<file path="config.mk">
export PLATFORM = asap7
export DESIGN_NAME = fdiv_sched
export DESIGN_NICKNAME = d
export VERILOG_FILES = /design/src/rtl/fdiv_sched.sv
export SDC_FILE = /design/constraint.sdc
export NUM_CORES = 1
export LEC_CHECK = 0
export ABC_AREA = 0
export BUFFER_PORTS_ARGS = -buffer_cell BUFx4_ASAP7_75t_R
export CELL_PAD_IN_SITES_DETAIL_PLACEMENT = 1
export CELL_PAD_IN_SITES_GLOBAL_PLACEMENT = 2
export CORE_ASPECT_RATIO = 1.4
export CORE_MARGIN = 0.5
export CORE_UTILIZATION = 30
export CORNER = WC
export CTS_CLUSTER_SIZE = 25
export DETAILED_ROUTE_END_ITERATION = 12
export PLACE_DENSITY = 0.78
export REMOVE_ABC_BUFFERS = 1
export SETUP_SLACK_MARGIN = 15.0
export SLEW_MARGIN = 20
export SYNTH_ARGS = -nofsm -noshare
export SYNTH_HDL_FRONTEND = slang
export SYNTH_SLANG_ARGS = --single-unit
export TNS_END_PERCENT = 10
</file>
<file path="constraint.sdc">
# times in ps, capacitances in fF
create_clock -name clk -period 870 [get_ports clk]
set_clock_uncertainty 20 [all_clocks]
set_input_delay 217.5 -clock clk [delete_from_list [all_inputs] [get_ports clk]]
set_output_delay 217.5 -clock clk [all_outputs]
set_load 2 [all_outputs]
</file>
<file path="src/rtl/fdiv_sched.sv">
// Shared single-precision divider for two requesters: round-robin grant in IDLE,
// restoring quotient iteration, normalisation with saturation, then a held result.
module fdiv_sched #(
    parameter int unsigned ITERS = 24
) (
    input  logic        clk,
    input  logic        rst_n,
    input  logic        req0_valid,
    input  logic [31:0] req0_a,
    input  logic [31:0] req0_b,
    output logic        req0_ready,
    input  logic        req1_valid,
    input  logic [31:0] req1_a,
    input  logic [31:0] req1_b,
    output logic        req1_ready,
    output logic        res_valid,
    output logic [31:0] res_data,
    output logic        res_id,
    input  logic        res_ready,
    output logic        busy
);
    localparam int unsigned CNT_W = (ITERS > 1) ? $clog2(ITERS) : 1;
    localparam int unsigned RW    = 25;
    localparam int unsigned EW    = 10;

    typedef enum logic [1:0] {IDLE, ITER, NORM, OUT} state_t;

    state_t                state, state_nxt;
    logic                  rr_last;
    logic                  sign;
    logic [7:0]            ea, eb;
    logic [RW-1:0]         rem, div;
    logic [ITERS-1:0]      q;
    logic [CNT_W-1:0]      cnt;

    logic                  grant0, grant1, accept;
    logic [31:0]           op_a, op_b;
    logic [7:0]            ea_in, eb_in;
    logic                  sign_in, special;
    logic [31:0]           special_val;
    logic                  rem_ge, last_iter;
    logic [RW-1:0]         rem_next;
    logic [23:0]           qt;
    logic [22:0]           mant;
    logic signed [EW-1:0]  exp_base, exp_norm;
    logic [31:0]           norm_val;

    // rr_last holds the id granted last; a tie goes to the other requester
    assign grant0  = req0_valid && (!req1_valid || rr_last);
    assign grant1  = req1_valid && (!req0_valid || !rr_last);
    assign accept  = (state == IDLE) && (grant0 || grant1);
    assign busy    = (state != IDLE);

    assign op_a    = grant0 ? req0_a : req1_a;
    assign op_b    = grant0 ? req0_b : req1_b;
    assign ea_in   = op_a[30:23];
    assign eb_in   = op_b[30:23];
    assign sign_in = op_a[31] ^ op_b[31];
    assign special = (ea_in == 8'hFF) || (eb_in == 8'hFF) || (ea_in == 8'h00) || (eb_in == 8'h00);
    assign special_val = ((ea_in == 8'hFF) || (eb_in == 8'hFF)) ? 32'h7FC0_0000 :
                         (ea_in == 8'h00) ? {sign_in, 31'b0} : {sign_in, 8'hFF, 23'b0};

    assign rem_ge    = (rem >= div);
    assign rem_next  = (rem_ge ? (rem - div) : rem) << 1;
    assign last_iter = (cnt == CNT_W'(ITERS - 1));

    // Normalisation works on the top 24 quotient bits; truncating, no rounding
    assign qt       = q[ITERS-1 -: 24];
    assign mant     = qt[23] ? qt[22:0] : {qt[21:0], 1'b0};
    assign exp_base = $signed({2'b00, ea}) - $signed({2'b00, eb}) + 10'sd127;
    assign exp_norm = qt[23] ? exp_base : exp_base - 10'sd1;
    assign norm_val = (exp_norm <= 10'sd0)   ? {sign, 31'b0} :
                      (exp_norm >= 10'sd255) ? {sign, 8'hFF, 23'b0} :
                                               {sign, exp_norm[7:0], mant};

    always_ff @(posedge clk or negedge rst_n) begin
        if (!rst_n) state <= IDLE;
        else        state <= state_nxt;
    end

    always_comb begin
        state_nxt  = state;
        req0_ready = 1'b0;
        req1_ready = 1'b0;
        case (state)
            IDLE: begin
                req0_ready = grant0;
                req1_ready = grant1;
                if (accept) state_nxt = special ? OUT : ITER;
            end
            ITER:    if (last_iter) state_nxt = NORM;
            NORM:    state_nxt = OUT;
            OUT:     if (res_ready) state_nxt = IDLE;
            default: state_nxt = IDLE;
        endcase
    end

    always_ff @(posedge clk or negedge rst_n) begin
        if (!rst_n) begin
            rr_last   <= 1'b1;
            sign      <= 1'b0;
            ea        <= '0;
            eb        <= '0;
            rem       <= '0;
            div       <= '0;
            q         <= '0;
            cnt       <= '0;
            res_valid <= 1'b0;
            res_data  <= '0;
            res_id    <= 1'b0;
        end else begin
            case (state)
                IDLE: if (accept) begin
                    rr_last <= grant1;
                    res_id  <= grant1;
                    sign    <= sign_in;
                    ea      <= ea_in;
                    eb      <= eb_in;
                    rem     <= {2'b01, op_a[22:0]};
                    div     <= {2'b01, op_b[22:0]};
                    q       <= '0;
                    cnt     <= '0;
                    if (special) begin
                        res_data  <= special_val;
                        res_valid <= 1'b1;
                    end
                end
                ITER: begin
                    q   <= {q[ITERS-2:0], rem_ge};
                    rem <= rem_next;
                    cnt <= last_iter ? '0 : cnt + CNT_W'(1);
                end
                NORM: begin
                    res_data  <= norm_val;
                    res_valid <= 1'b1;
                end
                OUT: if (res_ready) res_valid <= 1'b0;
                default: ;
            endcase
        end
    end
endmodule
</file>
<file path="asap7_excerpts/config.mk">
# Excerpt of asap7/config.mk
# A value set with ?= is a default, which the design's own settings replace.
export DONT_USE_CELLS          = *x1p*_ASAP7* *xp*_ASAP7*
export DONT_USE_CELLS          += SDF* ICG*
export IO_PLACER_H             ?= M4
export IO_PLACER_V             ?= M5
export MIN_ROUTING_LAYER       ?= M2
export MIN_CLK_ROUTING_LAYER   ?= M4
export MAX_ROUTING_LAYER       ?= M7
</file>
<file path="asap7_excerpts/tech.lef">
# Excerpt of asap7/lef/asap7_tech_1x_201209.lef
LAYER M1
  TYPE ROUTING ;
  DIRECTION VERTICAL ;
  PITCH 0.036 ;
  WIDTH 0.018 ;
END M1
LAYER M2
  TYPE ROUTING ;
  DIRECTION HORIZONTAL ;
  WIDTH 0.018 ;
  PITCH 0.045 0.036 ;
END M2
LAYER M3
  TYPE ROUTING ;
  DIRECTION VERTICAL ;
  PITCH 0.036 ;
  WIDTH 0.018 ;
END M3
LAYER M4
  TYPE ROUTING ;
  DIRECTION HORIZONTAL ;
  PITCH 0.048 ;
  WIDTH 0.024 ;
END M4
LAYER M5
  TYPE ROUTING ;
  DIRECTION VERTICAL ;
  PITCH 0.048 ;
  WIDTH 0.024 ;
END M5
LAYER M6
  TYPE ROUTING ;
  DIRECTION HORIZONTAL ;
  PITCH 0.064 ;
  WIDTH 0.032 ;
END M6
LAYER M7
  TYPE ROUTING ;
  DIRECTION VERTICAL ;
  PITCH 0.064 ;
  WIDTH 0.032 ;
  TYPE ROUTING ;
  DIRECTION VERTICAL ;
END M7
# Excerpt of asap7/lef/asap7sc7p5t_28_R_1x_220121a.lef
SITE asap7sc7p5t
  CLASS CORE ;
  SIZE 0.054 BY 0.270 ;
END asap7sc7p5t
</file>
<file path="asap7_excerpts/setRC.tcl">
# Excerpt of asap7/setRC.tcl
# Resistance in kohm and capacitance in fF, per um of wire. Final timing uses extracted values instead.
set_layer_rc -layer M2 -resistance 4.62311E-02 -capacitance 1.84542E-01
set_layer_rc -layer M3 -resistance 3.63251E-02 -capacitance 1.53955E-01
set_layer_rc -layer M4 -resistance 2.03083E-02 -capacitance 1.89434E-01
set_layer_rc -layer M5 -resistance 1.93005E-02 -capacitance 1.71593E-01
set_layer_rc -layer M6 -resistance 1.18619E-02 -capacitance 1.76146E-01
set_layer_rc -layer M7 -resistance 1.25311E-02 -capacitance 1.47030E-01
set_wire_rc -signal -resistance 3.23151E-02 -capacitance 1.73323E-01
set_wire_rc -clock -resistance 5.13971E-02 -capacitance 1.44549E-01
</file>
<file path="asap7_excerpts/cells.lib">
/* An excerpt, not the whole library; the values are those that the flow read. It holds, for a
   selection of cell families, the type with the most total area after synthesis of run 1. Some
   cells of the worst setup path after synthesis of run 1 are included. Delay tables are given for
   some arcs of that path. All files have the units and conditions of the first. Other cells,
   attributes and tables are omitted. */
/* asap7/lib/NLDM/asap7sc7p5t_AO_RVT_SS_nldm_211120.lib.gz */
library (asap7sc7p5t_AO_RVT_SS_nldm_211120) {
  delay_model : table_lookup;
  capacitive_load_unit (1,ff);
  leakage_power_unit : "1pW";
  time_unit : "1ps";
  voltage_unit : "1V";
  nom_temperature : 100;
  nom_voltage : 0.63;
  operating_conditions (PVT_0P63V_100C) {
    process : 1;
    temperature : 100;
    voltage : 0.63;
  }
  lu_table_template (delay_template_7x7_x1) {
    variable_1 : input_net_transition;
    variable_2 : total_output_net_capacitance;
  }
  cell (AO21x1_ASAP7_75t_R) {
    area : 0.08748;
    leakage_power () {
      value : 1595.57;
    }
    pin (Y) {
      direction : output;
      function : "(A1 * A2) + (B)";
      timing () {
        related_pin : "A2";
        timing_sense : positive_unate;
        timing_type : combinational;
        cell_rise (delay_template_7x7_x1) {
          index_1 ("5, 10, 20, 40, 80, 160, 320");
          index_2 ("0.72, 1.44, 2.88, 5.76, 11.52, 23.04, 46.08");
          values ( \
            "24.4655, 29.6977, 39.3113, 57.8986, 94.7772, 168.357, 315.449", \
            "25.9485, 31.1672, 40.7861, 59.387, 96.265, 169.87, 316.949", \
            "29.2245, 34.4322, 44.0687, 62.605, 99.4946, 173.092, 320.203", \
            "34.8006, 40.0565, 49.6817, 68.3356, 105.252, 178.875, 325.962", \
            "42.3147, 47.6701, 57.4692, 76.366, 113.337, 186.941, 334.056", \
            "53.1456, 58.6693, 68.5221, 87.3676, 124.479, 198.424, 345.4", \
            "67.5889, 73.6681, 83.787, 102.76, 139.896, 213.751, 361.178" \
          );
        }
      }
    }
    pin (A1) {
      direction : input;
      capacitance : 0.514506;
      rise_capacitance : 0.514506;
      fall_capacitance : 0.50706;
    }
    pin (A2) {
      direction : input;
      capacitance : 0.528252;
      rise_capacitance : 0.528014;
      fall_capacitance : 0.528252;
    }
    pin (B) {
      direction : input;
      capacitance : 0.529141;
      rise_capacitance : 0.525341;
      fall_capacitance : 0.529141;
    }
  }
}
/* asap7/lib/NLDM/asap7sc7p5t_OA_RVT_SS_nldm_211120.lib.gz */
library (asap7sc7p5t_OA_RVT_SS_nldm_211120) {
  cell (OAI22x1_ASAP7_75t_R) {
    area : 0.1458;
    leakage_power () {
      value : 2409.13;
    }
    pin (Y) {
      direction : output;
      function : "(!A1 * !A2) + (!B1 * !B2)";
    }
    pin (A1) {
      direction : input;
      capacitance : 0.986373;
      rise_capacitance : 0.978498;
      fall_capacitance : 0.986373;
    }
    pin (A2) {
      direction : input;
      capacitance : 1.12479;
      rise_capacitance : 1.12479;
      fall_capacitance : 1.12278;
    }
    pin (B1) {
      direction : input;
      capacitance : 0.900174;
      rise_capacitance : 0.900174;
      fall_capacitance : 0.897666;
    }
    pin (B2) {
      direction : input;
      capacitance : 1.03847;
      rise_capacitance : 1.03847;
      fall_capacitance : 1.02743;
    }
  }
}
/* asap7/lib/NLDM/asap7sc7p5t_SEQ_RVT_SS_nldm_220123.lib */
library (asap7sc7p5t_SEQ_RVT_SS_nldm_220123) {
  cell (DFFASRHQNx1_ASAP7_75t_R) {
    area : 0.37908;
    leakage_power () {
      value : 4004.39;
    }
    pin (QN) {
      direction : output;
      function : "IQN";
    }
    pin (CLK) {
      direction : input;
      capacitance : 0.433982;
      rise_capacitance : 0.433982;
      fall_capacitance : 0.433396;
    }
    pin (D) {
      direction : input;
      capacitance : 0.527811;
      rise_capacitance : 0.527811;
      fall_capacitance : 0.521693;
    }
    pin (RESETN) {
      direction : input;
      capacitance : 0.704025;
      rise_capacitance : 0.704025;
      fall_capacitance : 0.701066;
    }
    pin (SETN) {
      direction : input;
      capacitance : 1.02641;
      rise_capacitance : 1.02641;
      fall_capacitance : 1.0259;
    }
    ff (IQN,IQNN) {
      clear : "!SETN";
      clocked_on : "CLK";
      next_state : "!D";
      preset : "!RESETN";
    }
  }
}
/* asap7/lib/NLDM/asap7sc7p5t_SIMPLE_RVT_SS_nldm_211120.lib.gz */
library (asap7sc7p5t_SIMPLE_RVT_SS_nldm_211120) {
  lu_table_template (delay_template_7x7_x1) {
    variable_1 : input_net_transition;
    variable_2 : total_output_net_capacitance;
  }
  cell (NAND2x1_ASAP7_75t_R) {
    area : 0.08748;
    leakage_power () {
      value : 1019.9;
    }
    pin (Y) {
      direction : output;
      function : "(!A) + (!B)";
    }
    pin (A) {
      direction : input;
      capacitance : 0.924899;
      rise_capacitance : 0.924899;
      fall_capacitance : 0.89242;
    }
    pin (B) {
      direction : input;
      capacitance : 0.924444;
      rise_capacitance : 0.924352;
      fall_capacitance : 0.924444;
    }
  }
  cell (OR2x2_ASAP7_75t_R) {
    area : 0.08748;
    pin (Y) {
      direction : output;
      function : "(A) + (B)";
      timing () {
        related_pin : "B";
        timing_sense : positive_unate;
        timing_type : combinational;
        cell_rise (delay_template_7x7_x1) {
          index_1 ("5, 10, 20, 40, 80, 160, 320");
          index_2 ("1.44, 2.88, 5.76, 11.52, 23.04, 46.08, 92.16");
          values ( \
            "25.4373, 30.8052, 40.5336, 59.2504, 96.2516, 170.067, 317.613", \
            "27.3071, 32.6016, 42.3941, 61.0974, 98.2125, 171.942, 319.469", \
            "30.8943, 36.2329, 45.9611, 64.6709, 101.709, 175.532, 323.074", \
            "37.8395, 43.1584, 52.8576, 71.5199, 108.34, 182.197, 329.742", \
            "48.3695, 53.9155, 63.707, 82.4349, 119.247, 193.085, 340.648", \
            "63.1556, 69.0003, 79.1139, 97.7173, 134.68, 208.346, 355.525", \
            "83.7985, 90.4049, 100.819, 119.657, 156.836, 230.516, 378.034" \
          );
        }
      }
    }
    pin (A) {
      direction : input;
      capacitance : 0.473034;
      rise_capacitance : 0.464643;
      fall_capacitance : 0.473034;
    }
    pin (B) {
      direction : input;
      capacitance : 0.486821;
      rise_capacitance : 0.486821;
      fall_capacitance : 0.485815;
    }
  }
  cell (XNOR2x2_ASAP7_75t_R) {
    area : 0.16038;
    leakage_power () {
      value : 3279.96;
    }
    pin (Y) {
      direction : output;
      function : "(A * B) + (!A * !B)";
    }
    pin (A) {
      direction : input;
      capacitance : 0.902191;
      rise_capacitance : 0.901377;
      fall_capacitance : 0.902191;
    }
    pin (B) {
      direction : input;
      capacitance : 0.858791;
      rise_capacitance : 0.858791;
      fall_capacitance : 0.773648;
    }
  }
}
</file>
# After elaboration in Yosys (flattened, before gate mapping)
# Index checks and enable logic that the tools add are counted.
dict set report word_totals {
  word_cells 85
  out_inout_bits 37
  ff_bits 132
}
dict set report classes {
  order_cmp 3
  n_reduce_logical 24
  addsub 5
  n_eq_ne 10
  n_mux 30
  bitwise_logic 1
}
# cell count
set op_table {}
lappend op_table {{2-to-1 mux 32 bit} 5}
lappend op_table {{2-to-1 mux 31 bit} 3}
lappend op_table {{one-hot mux 32 bit (2 select lines)} 1}
lappend op_table {{one-hot mux 25 bit (2 select lines)} 1}
lappend op_table {{2-to-1 mux 24 bit} 2}
lappend op_table {{one-hot mux 24 bit (2 select lines)} 1}
lappend op_table {{greater-or-equal comparator 25 x 24 -> 1 bit} 1}
lappend op_table {{2-to-1 mux 25 bit} 1}
lappend op_table {{subtractor 24 bit} 1}
lappend op_table {{2-to-1 mux 23 bit} 1}
lappend op_table {{equality test 8 bit (second input constant)} 2}
lappend op_table {{zero test 8 bit} 2}
lappend op_table {{adder 9 x 8 -> 10 bit (second input constant)} 1}
lappend op_table {{greater-or-equal comparator 10 x 9 -> 1 bit (second input constant)} 1}
lappend op_table {{less-or-equal comparator 10 x 1 -> 1 bit (second input constant)} 1}
lappend op_table {{2-to-1 mux 10 bit} 1}
lappend op_table {{2-to-1 mux 5 bit} 2}
lappend op_table {{one-hot mux 5 bit (2 select lines)} 1}
lappend op_table {{subtractor 10 x 2 -> 10 bit (second input constant)} 1}
lappend op_table {{subtractor 8 x 8 -> 9 bit} 1}
lappend op_table {{2-to-1 mux 2 bit} 4}
lappend op_table {{inequality test 2 bit (second input constant)} 4}
lappend op_table {{one-hot mux 2 bit (4 select lines)} 1}
lappend op_table {{logical OR 1 bit} 6}
lappend op_table {{15 further kinds} 28}

# Depth between registers and ports, before layout
# Gate-level depths: netlist of run 1.
dict set report depth {
  ltp_word 11
  depth_mapped 19
  mapped_depth_nobuf 17
}

# Worst setup path before layout of run 1
# OpenSTA, ideal clock, no wires.
dict set report synth_timing {
  path_type {register -> register}
  startpoint {register eb[0]}
  endpoint {register res_data[10]}
  stages_incl_launch_ff 17
  path_buffers 2
  t_required_ps 834.5
  arrival_ps 922.4
  period_less_slack_ps 957.9
  path_slack_ps -87.9
  path_cell_list {DFFASRHQNx1 -> INVx1 -> NAND2x1 -> FAx1 -> AND3x1 -> NAND3x1 -> XNOR2x2 -> NAND2x1 -> OR3x1 -> FAx1 -> AND4x1 -> AND4x1 -> AO21x1 -> OR2x2 -> BUFx4f -> BUFx12f -> OAI22x1}
}
dict set report synth_between {
  elab_chain_cells 8
}
# item line
set synth_lines {}
lappend synth_lines {{start: declaration} 31} ;# logic [7:0] ea, eb;
lappend synth_lines {{start signal: assignment} 118} ;# eb <= eb_in;
lappend synth_lines {{subtractor 8 x 8 -> 9 bit (*)} 70} ;# assign exp_base = $signed({2'b00, ea}) - $signed({2'b00, eb}) + 10'sd127;
lappend synth_lines {{adder 9 x 8 -> 10 bit (*)} 70}
lappend synth_lines {{subtractor 10 x 2 -> 10 bit} 71} ;# assign exp_norm = qt[23] ? exp_base : exp_base - 10'sd1;
lappend synth_lines {{2-to-1 mux 10 bit (*)} 71}
lappend synth_lines {{greater-or-equal comparator 10 x 9 -> 1 bit} 73} ;# (exp_norm >= 10'sd255) ? {sign, 8'hFF, 23'b0} :
lappend synth_lines {{2-to-1 mux 31 bit} 73}
lappend synth_lines {{2-to-1 mux 31 bit (*)} 72} ;# assign norm_val = (exp_norm <= 10'sd0) ? {sign, 31'b0} :
lappend synth_lines {{one-hot mux 32 bit (2 select lines) (*)} 112} ;# case (state)
lappend synth_lines {{end signal: assignment} 124} ;# res_data <= special_val;
lappend synth_lines {{end signal: assignment} 134} ;# res_data <= norm_val;
lappend synth_lines {{end: declaration} 17} ;# output logic [31:0] res_data,
# Mark *: on every way between the ends. The rest lies on a longest branch, timed or not.
# A chain may end at the register's enable or synchronous reset.

# Worst setup path after layout of run 1
dict set report layout_timing {
  startpoint {register eb[0]}
  endpoint {register res_data[6]}
}
# Same word-level chain as after synthesis.

# The excerpt's cells in the synthesized netlist of run 1
# lib_cell count area_um2
set synth_cell_usage {}
lappend synth_cell_usage {DFFASRHQNx1 132 50.039}
lappend synth_cell_usage {XNOR2x2 65 10.425}
lappend synth_cell_usage {AO21x1 116 10.148}
lappend synth_cell_usage {OAI22x1 50 7.290}
lappend synth_cell_usage {NAND2x1 71 6.211}
lappend synth_cell_usage {OR2x2 12 1.050}
lappend synth_cell_usage {{other types (38)} 594 55.594}
lappend synth_cell_usage {{all cells} 1040 140.755}

# Cell delays on the worst setup path before layout of run 1
# OpenSTA, ideal clock, no wires.
dict set report synth_path_start {
  path_type {register -> register}
  launch_clk_at_ps 0.0
}
# lib_cell pins edge_in_out in_slew_ps load_fF arc_delay_ps
set synth_path_arcs {}
lappend synth_path_arcs {DFFASRHQNx1 {CLK to QN} {rise to fall} 0.0 2.38 97.1}
lappend synth_path_arcs {INVx1 {A to Y} {fall to rise} 54.8 2.05 35.1}
lappend synth_path_arcs {NAND2x1 {B to Y} {rise to fall} 43.1 1.40 22.9}
lappend synth_path_arcs {FAx1 {CI to SN} {fall to rise} 26.5 3.42 131.7}
lappend synth_path_arcs {AND3x1 {A to Y} {rise to rise} 169.7 4.01 89.8}
lappend synth_path_arcs {NAND3x1 {B to Y} {rise to fall} 67.5 3.55 39.2}
lappend synth_path_arcs {XNOR2x2 {A to Y} {fall to rise} 47.4 2.29 56.2}
lappend synth_path_arcs {NAND2x1 {B to Y} {rise to fall} 26.6 0.51 13.8}
lappend synth_path_arcs {OR3x1 {C to Y} {fall to fall} 18.0 1.84 53.9}
lappend synth_path_arcs {FAx1 {B to SN} {fall to rise} 30.0 2.79 115.2}
lappend synth_path_arcs {AND4x1 {A to Y} {rise to rise} 142.9 0.51 67.3}
lappend synth_path_arcs {AND4x1 {C to Y} {rise to rise} 23.3 0.53 44.8}
lappend synth_path_arcs {AO21x1 {A2 to Y} {rise to rise} 21.7 2.00 38.7}
lappend synth_path_arcs {OR2x2 {B to Y} {rise to rise} 35.5 0.95 34.4}
lappend synth_path_arcs {BUFx4f {A to Y} {rise to rise} 14.4 7.05 34.0}
lappend synth_path_arcs {BUFx12f {A to Y} {rise to rise} 30.9 9.00 32.2}
lappend synth_path_arcs {OAI22x1 {B1 to Y} {rise to fall} 18.4 0.52 16.0}
dict set report synth_capture {
  arrival_ps 922.4
  t_required_ps 834.5
  path_slack_ps -87.9
}

==> impl_metrics.yaml, run 1 <==
run_status:
  outcome: "finished, final reports clean"
yosys:
  syn_inst: 1040
  yosysTopAreaCellShare_pct: 35.6
  syn_avg_cell_area_um2: 0.135
  synth.most_common_cell: "DFFASRHQNx1"
  synth_area_um2: 141
  synth_top_area_cell: "DFFASRHQNx1"
  seq_area_frac_synth_pct: 35.6
  yosys_warnings: 1
  synthTopCellsByCount: "132 x DFFASRHQNx1, 128 x INVx1, 116 x AO21x1, 71 x NAND2x1, 65 x XNOR2x2"
  synth-main-ff-cell: "DFFASRHQNx1"
  synth_area_leaders: "DFFASRHQNx1 36%, XNOR2x2 7.4%, AO21x1 7.2%"
  yosysUniqueCellTypes: 44
  ys_ff_latch: 132
  postSynth.asyncResetShare_pct: 100
floorplanning:
  start_util_pct: 30.4
  coreArea_um2: 463
  die_y_um: 26.6
  num_rows: 94
  io_pins: 170
  die_w_um: 19.3
  dieArea_um2: 514
global_route:
  grt_pass1_wl_um: 5170
  grt_pass1_vias: 10200
  grt-ovfl-total: 0
  grt_usage_pct: 8.04
  use_m3_pct: 18.0
  use_m4_pct: 2.23
  grt_max_degree: 82
  grt_use_m2_pct: 16.8
  top_usage_layer: "M3"
cts:
  cts_inserted_buffers: 17
  ctsHoldBuffers: 0
  cts_root_buf: "BUFx8"
  clk_path_buf_depth: 2
  clock_latency_ps: 116
  clk_pin_slew_ps: 19
  cts_tree: "built"
  cts.sinks: 132
  htreeDepth: 4
power:
  swShare_pct: 38.2
  combPwrFrac_pct: 65.5
  cellPowerDensity_nw_per_um2: 8520
  intPower_uw: 921
  power_switching_uw: 570
  total_power_mw: 1.49
  p_leak_nw: 1860
  pwr-share-seq_pct: 21.6
  power.share.clock_pct: 12.9
  ir_drop_mv: 2.22
timing:
  timing.slew.headroom_pct: 26.4
  setup_tns_ps: 0
  final.min_clock_period_ps: 846
  finalMaxSlewViolations: 0
  layout_setup_ws_ps: 23.9
  holdWs_ps: 62.3
  fmax_mhz: 1180
  hold_viol_final: 0
  setup_viol: 0
  tightestPinTransition_ps: 236
  rsz0062_at_grt: "true"
  timing.final.crit_share_pct: 97.3
layout:
  final_util_pct: 37.8
  num_antenna_cells: 0
  syn2layout_area_growth_pct: 24.5
  post_route_cells_drive_above_1_share_pct: 38.9
  nets: 1480
  stdcell_count: 1543
  nFillCells: 2737
  postLayoutCellArea_um2: 175
drt:
  drt-pass1-iter-count: 4
  dr_wl_m3_um: 1790
  drt-wirelength-per-cell_um: 2.15
  postRouteAntennaNets: 0
  drt_wl_total_um: 3320
  drc: 0
  vias: 10400
  wl_m4_um: 248
  wirelength_m2_um: 1220
  viasPerCell: 6.73
  drtIter0Drc: 160
setup_path:
  cp.arrival_ps: 900
  crit_path_end_kind: "flip-flop"
  worst-setup-path-type: "reg2reg"
  cp-start-kind: "flip-flop"
  cp_max_fo: 7
  cp.required_ps: 923
placement:
  hpwl_um: 2600
  gp_congestion: 0.556
  io_buffer_count: 169
  placed_cells: 1500
  place_ws_ps: -8.56
  placed_cell_area_um2: 167
min_path:
  hp-class: "reg2reg"
job:
  max_cap_violations: 0
-- worst max-delay path: stages, from the launching register on --
cell and delay [ps]:
DFFASRHQNx1 97, INVx2 21, NAND2x1 19, FAx1 39
INVx1 27, MAJx2 46, MAJx2 47, MAJx2 45
MAJx2 49, XNOR2x1 29, NAND2x1 18, OR3x1 53
FAx1 83, AND4x1 37, AND4x1 25, AO21x1 33
OR2x2 50, BUFx6f 40, OAI22x1 22
-- power groups by stage --
| stage | sequential, mW | combinational [mW] | clock (mW) |
|---|---|---|---|
| floorplan | 0.316 | 0.821 | 0 |
| global placement | 0.325 | 0.963 | 0 |
| detailed placement | 0.326 | 0.971 | 0 |
| CTS | 0.324 | 0.978 | 0.195 |
| global route | 0.330 | 1.03 | 0.200 |
| finish | 0.323 | 0.978 | 0.192 |
-- per-layer routing --
layer / up-vias / part of all wire (%)
M7: - / 0
M2: 5831 / 37
M3: 429 / 54
M4: 67 / 7.5
M6: 0 / 0
M1: 4054 / -
M5: 0 / 1.9
-- kinds of logic after synthesis --
family / Yosys count / share of synthesized area (%)
other cells: 1 / 0.0311
flops: 132 / 35.6
buf+inv: 193 / 7.97
fa+ha+maj: 27 / 2.67
xor+xnor: 79 / 9.02
compound gates: 359 / 28.7
simple gates: 249 / 16.1
-- timing repair --
item	4_1_cts	5_1_grt
cloned	1	0
endpoints found under the setup margin	24	31
gates resized for setup	6	4
setup buffers	6	2
pin swaps	7	6
-- worst paths after layout --
| path | start | to | slack [ps] | depth (start not counted) |
|---|---|---|---|---|
| max in group asynchronous | rst_n | div[20] | 566 | 2 |
| hold reg to reg | res_data[1] | res_data[1] | 62 | 1 |
| setup reg to reg | eb[0] | res_data[6] | 24 | 18 |
| min in group asynchronous | rst_n | ea[4] | 86 | 1 |
| hold / removal | res_data[1] | res_data[1] | 62 | 1 |
| setup / recovery | eb[0] | res_data[6] | 24 | 18 |
-- registers in the layout, indices dropped and copies added (netlist names) --
register / flops
res_data: 32
rem: 25
div: 24
q: 24
ea: 8
eb: 8
cnt: 5
state: 2
res_id: 1
res_valid: 1
rr_last: 1
sign: 1
-- layout by cell type (no fill, tap or decap), drive strengths merged, types with 16 or more instances in the layout --
cell	synthesis	final
AND2	57	57
AND3	50	50
AO21	118	118
AOI21	45	45
BUF	62	241
DFFASRHQN	132	132
INV	131	136
MAJ	24	24
NAND2	72	72
OA21	58	58
OA211	42	42
OAI22	50	50
OR3	16	16
TIEHI	1	132
XNOR2	67	67
-- final cells by class --
cell class / instances / area (um2) / area share (%)
sequential: 132 / 50.0 / 28.6
clock inverter: 5 / 0.437 / 0.250
inverter: 131 / 5.85 / 3.34
timing repair buffer: 216 / 21.5 / 12.3
tap: 188 / 5.48 / 3.13
clock buffer: 25 / 6.65 / 3.79
multi-input combinational: 714 / 79.5 / 45.4
tie: 132 / 5.77 / 3.29
Note: power is estimated with default switching activity, not from simulation.
==> inputs of run 2 (changes only) <==
==> constraint.sdc (replaced) <==
# times in ps, capacitances in fF
create_clock -name clk -period 870 [get_ports clk]
set_clock_uncertainty 20 [all_clocks]
set_input_delay 130.5 -clock clk [delete_from_list [all_inputs] [get_ports clk]]
set_output_delay 130.5 -clock clk [all_outputs]
set_load 2 [all_outputs]
==> run 2 against run 1 <==
Effect of this change:
- the flow now finishes with violations (setup timing)
- sequential power about the same
- clock power about the same
- sequential share of layout area down 0.071 points
==> impl_metrics.yaml, run 2 (synthesized netlist as in run 1, its figures left out) <==
run_status:
  outcome: "complete, but fails checks"
  violations: "setup timing"
job:
  max_cap_violations: 0
setup_path:
  cp-endpoint: "res_data[13]"
  cp.required_ps: 922
  startpoint: "eb[0]"
  worstPathCellList: "INVx2, NAND2x1, FAx1, BUFx2, BUFx2, BUFx2, XNOR2x2, AND4x1, AND2x2, NAND3x1, OR3x1, FAx1, AND4x1, AND4x1, AO21x1, OR2x2, BUFx6f, OAI22x1"
  critPathSlowestCell: "DFFASRHQNx1"
  reg2reg_slack_ps: -1
  max_stage_delay_ps: 92
  critPathBufInv: 5
  worst-setup-path-type: "reg2reg"
  cp.depth: 18
  r2r_end: "res_data[13]"
  cp-start-kind: "flip-flop"
  reg2reg_from: "eb[0]"
  cp.arrival_ps: 923
  crit_path_end_kind: "flip-flop"
  crit_family: "simple AND/OR/NAND/NOR gates"
  cp_max_fo: 8
  r2r_cells: 18
drt:
  postRouteAntennaNets: 0
  viasPerCell: 6.69
  drt-pass1-iter-count: 3
  drt-wirelength-per-cell_um: 2.15
  drtIter0Drc: 166
  vias: 10300
  drt_wl_total_um: 3320
  drc: 0
power:
  ir_drop_mv: 2.39
  p_leak_nw: 1870
  total_power_mw: 1.49
  cellPowerDensity_nw_per_um2: 8500
floorplanning:
  die_w_um: 19.3
  start_util_pct: 30.4
  die_y_um: 26.6
  io_pins: 170
  coreArea_um2: 463
  num_rows: 94
  dieArea_um2: 514
global_route:
  grt_usage_pct: 8.05
  grt-ovfl-total: 0
  grt_max_degree: 85
  grt_pass1_vias: 10400
  grt_pass1_wl_um: 5210
cts:
  cts_tree: "built"
  cts.sinks: 132
  cts_inserted_buffers: 17
  clk_path_buf_depth: 2
  htreeDepth: 4
  cts_root_buf: "BUFx8"
  clk_pin_slew_ps: 20
  clock_latency_ps: 115
min_path:
  hp-class: "in2async"
layout:
  syn2layout_area_growth_pct: 24.8
  largest_register_ffs: 32
  regMostFlops: "res_data"
  nets: 1480
  reg.largest.list: "res_data (32), rem (25)"
  final_util_pct: 37.9
  nFillCells: 2769
  layout_commonest_cell: "BUFx4"
  layout_common_cells: "168 x BUFx4, 132 x DFFASRHQNx1, 132 x TIEHIx1"
  post_route_cells_drive_above_1_share_pct: 39.0
  num_antenna_cells: 0
timing:
  timing.final.crit_share_pct: 100
  finalMaxSlewViolations: 0
  tightestPinTransition_ps: 216
  layout_setup_ws_ps: -1.18
  hold_viol_final: 0
  fmax_mhz: 1150
  timing.slew.headroom_pct: 32.5
  final.min_clock_period_ps: 871
  setup_viol: 1
  rsz0062_at_grt: "true"
placement:
  gp_congestion: 0.551
  hpwl_um: 2580
  io_buffer_count: 169
[run 2: cell count changes in the layout (fill, tap and decap cells not counted), sizes merged]
cell / before / now
BUF: 241 / 238
INV: 136 / 141
[run 2: worst register-to-register path, stage delays in order, from the launching register on]
cell	delay, ps
DFFASRHQNx1	92
INVx2	20
NAND2x1	27
FAx1	38
BUFx2	42
BUFx2	28
BUFx2	28
XNOR2x2	51
AND4x1	56
AND2x2	45
NAND3x1	24
OR3x1	53
FAx1	86
AND4x1	38
AND4x1	24
AO21x1	37
OR2x2	53
BUFx6f	42
OAI22x1	23
[run 2: worst min path at each step]
stage	from	endpoint	slack (ps)	cells after the start
final	rst_n	ea[2]	11	2
after global routing	rst_n	ea[2]	6	2
after CTS	rst_n	res_data[24]	24	1
after detailed placement	res_data[0]	res_data[0]	63	1
after global placement	res_data[14]	res_data[14]	63	1
after floorplan	res_data[0]	res_data[0]	59	1
[run 2: power breakdown]
group          switching [mW]  leakage (nW)  internal [mW]
clock                  0.0675           147          0.122
combinational           0.428          1410          0.553
sequential             0.0803           314          0.241
total                   0.576          1870          0.916
[run 2: cell type report]
type                    count  area [um2]  area share [%]
multi-input cells         714        79.5            45.3
flip-flops and latches    132        50.0            28.5
repair buffers            216        22.0            12.5
clock buffers              22        6.17            3.51
inverters                 131        5.85            3.33
tie cells                 132        5.77            3.29
well taps                 188        5.48            3.12
clock inverters            10       0.846           0.481
[run 2: timing repair]
item	CTS	global route
gates resized for setup	7	1
setup endpoints to repair	30	31
pin swaps	7	10
hold endpoints to repair	0	6
setup buffers	5	4
hold buffers	0	1
cloned	1	0
[run 2: stage by stage]
step | instance area, um2 | setup TNS (ps) | std cells | setup slack, ps | hold WS [ps]
6_report | 176 | -1.18 | 1545 | -1.18 | 10.6
3_5_place_dp | 167 | -181 | 1498 | -10.0 | 63.5
5_1_grt | 176 | -713 | 1545 | -31.5 | 5.62
2_1_floorplan | 141 | -2948 | 1109 | -108 | 59.5
4_1_cts | 174 | 0 | 1536 | 4.26 | 23.9
3_3_place_gp | 167 | 0 | 1498 | 5.35 | 62.9
[run 2: layer usage]
metal  wire, um  GRT usage (%)
M3         1780           18.0
M4          217           1.92
M5           68           1.86
M2         1260           17.1
M7            0              0
M6            0              0
==> inputs of run 3 (changes only) <==
CELL_PAD_IN_SITES_GLOBAL_PLACEMENT = 1   (was 2)
PLACE_DENSITY = 0.68   (was 0.78)
==> run 3 against run 2 <==
Effect of this change:
- the run now ends clean
- critical path depth did not move
- power hardly changed
- hold slack improved by 5.9 ps
- clock power hardly changed
- core utilization is essentially flat
- combinational power barely moved
- flip-flop and latch count unchanged
- clock-buffer cell count down 3
- final cell count down 0.32%
- non-clock buffer count fell by 5
- setup slack better by 15 ps
- cell area hardly changed
- critical path type unchanged
- highest routed layer unchanged
==> impl_metrics.yaml, run 3 (synthesized netlist as in run 1, its figures left out) <==
setup_path:
  cp-start-kind: "flip-flop"
  cp_max_fo: 6
  critPathBufInv: 3
  max_stage_delay_ps: 97
  critPathSlowestCell: "DFFASRHQNx1"
  reg2reg_from: "eb[0]"
  crit_path_end_kind: "flip-flop"
  crit_family: "adder cells"
  worst-setup-path-type: "reg2reg"
  startpoint: "eb[0]"
  worstPathCellList: "INVx2, NAND2x1, FAx1, INVx1, MAJx2, MAJx2, MAJx2, MAJx2, XNOR2x1, AND3x1, NOR2x1, FAx1, AND4x1, AND4x1, AO21x1, OR2x6, BUFx6f, OAI22x1"
  path_common_cell: "MAJx2"
  cp.required_ps: 923
  cp.arrival_ps: 910
floorplanning:
  start_util_pct: 30.4
  die_w_um: 19.3
  dieArea_um2: 514
  die_y_um: 26.6
  coreArea_um2: 463
  num_rows: 94
  io_pins: 170
power:
  ir_drop_mv: 2.08
  total_power_mw: 1.49
  cellPowerDensity_nw_per_um2: 8500
  p_leak_nw: 1840
layout:
  layout_common_cells: "168 x BUFx4, 132 x DFFASRHQNx1, 132 x TIEHIx1"
  largest_register_ffs: 32
  nets: 1475
  regMostFlops: "res_data"
  reg.largest.list: "res_data (32), rem (25)"
  layout_commonest_cell: "BUFx4"
  nFillCells: 2774
  num_antenna_cells: 0
  syn2layout_area_growth_pct: 24.9
  postLayoutCellArea_um2: 176
  post_route_cells_drive_above_1_share_pct: 38.8
job:
  max_cap_violations: 0
cts:
  clk_pin_slew_ps: 19
  cts_tree: "built"
  cts_inserted_buffers: 17
  clk_path_buf_depth: 2
  clock_latency_ps: 115
  cts_root_buf: "BUFx8"
  htreeDepth: 4
  cts.sinks: 132
global_route:
  use_m4_pct: 1.96
  grt_pass1_wl_um: 5130
  grt_use_m2_pct: 16.3
  grt_max_degree: 71
  grt_usage_pct: 7.90
  top_usage_layer: "M3"
  use_m3_pct: 18.0
  grt-ovfl-total: 0
  grt_pass1_vias: 10400
placement:
  hpwl_um: 2550
  place_ws_ps: -8.06
  gp_congestion: 0.552
  placed_cell_area_um2: 167
  io_buffer_count: 169
drt:
  viasPerCell: 6.72
  drt-pass1-iter-count: 4
  postRouteAntennaNets: 0
  drtIter0Drc: 160
  vias: 10300
  drt-wirelength-per-cell_um: 2.15
  drt_wl_total_um: 3310
  drc: 0
timing:
  finalMaxSlewViolations: 0
  tightestPinTransition_ps: 239
  hold_viol_final: 0
  setup_viol: 0
  final.min_clock_period_ps: 857
  layout_setup_ws_ps: 13.4
  timing.slew.headroom_pct: 25.4
  timing.final.crit_share_pct: 98.5
  rsz0062_at_grt: "true"
  holdWs_ps: 16.5
  setup_tns_ps: 0
  fmax_mhz: 1170
min_path:
  hp-class: "in2async"
run_status:
  outcome: "finished, final reports clean"
## run 3: cell count changes in the layout (fill, tap and decap cells not counted)
cell	previous run	this run
OR2x6	0	1
INVx3	5	1
BUFx10	3	1
BUFx4f	2	0
BUFx3	2	1
OR2x2	12	11
CKINVDCx5p33	0	4
BUFx16f	18	16
BUFx5	5	3
AND2x2	56	57
BUFx2	32	33
AND2x4	1	0
CKINVDCx6p67	0	1
INVx6	1	3
## run 3: metal layers
layer	wire length [um]	share of wire [%]
M7	0	0
M6	0	0
M3	1820	55
M4	210	6.3
M2	1210	36
M5	70	2.1
## run 3: stage by stage
| stage | utilization (%) | std cells |
|---|---|---|
| finish | 37.9 | 1540 |
| detailed placement | 36.0 | 1500 |
| CTS | 37.8 | 1537 |
| global placement | 36.0 | 1500 |
| floorplan | - | 1109 |
| global route | 37.9 | 1540 |
## run 3: final timing paths
| check | to | slack, ps | cells after the start |
|---|---|---|---|
| max in group asynchronous | div[16] | 603 | 2 |
| min in group clk | state[0] | 50 | 3 |
| min | res_data[23] | 17 | 1 |
| min reg2reg | res_data[6] | 62 | 1 |
| max reg2reg | res_data[17] | 13 | 18 |
| max | res_data[17] | 13 | 18 |
## run 3: area by class of cell
cell class	count	area, um2	area share [%]
clock inverters	13	2.42	1.38
clock buffers	19	5.69	3.23
inverters	131	5.85	3.33
multi-input cells	714	79.5	45.3
repair buffers	211	21.0	11.9
tie cells	132	5.77	3.28
well taps	188	5.48	3.12
flip-flops and latches	132	50.0	28.5
## run 3: timing repair
item | 4_1_cts | 5_1_grt
endpoints found under the setup margin | 23 | 30
setup buffers | 5 | 0
resized for setup | 2 | 9
cloned | 0 | 3
hold buffers | 0 | 0
pin swaps | 4 | 5
## run 3: report_power, final
part           internal, mW  total, mW  switching, mW
clock                 0.117      0.192         0.0746
combinational         0.549      0.981          0.431
sequential            0.241      0.321         0.0794
total                 0.908       1.49          0.585
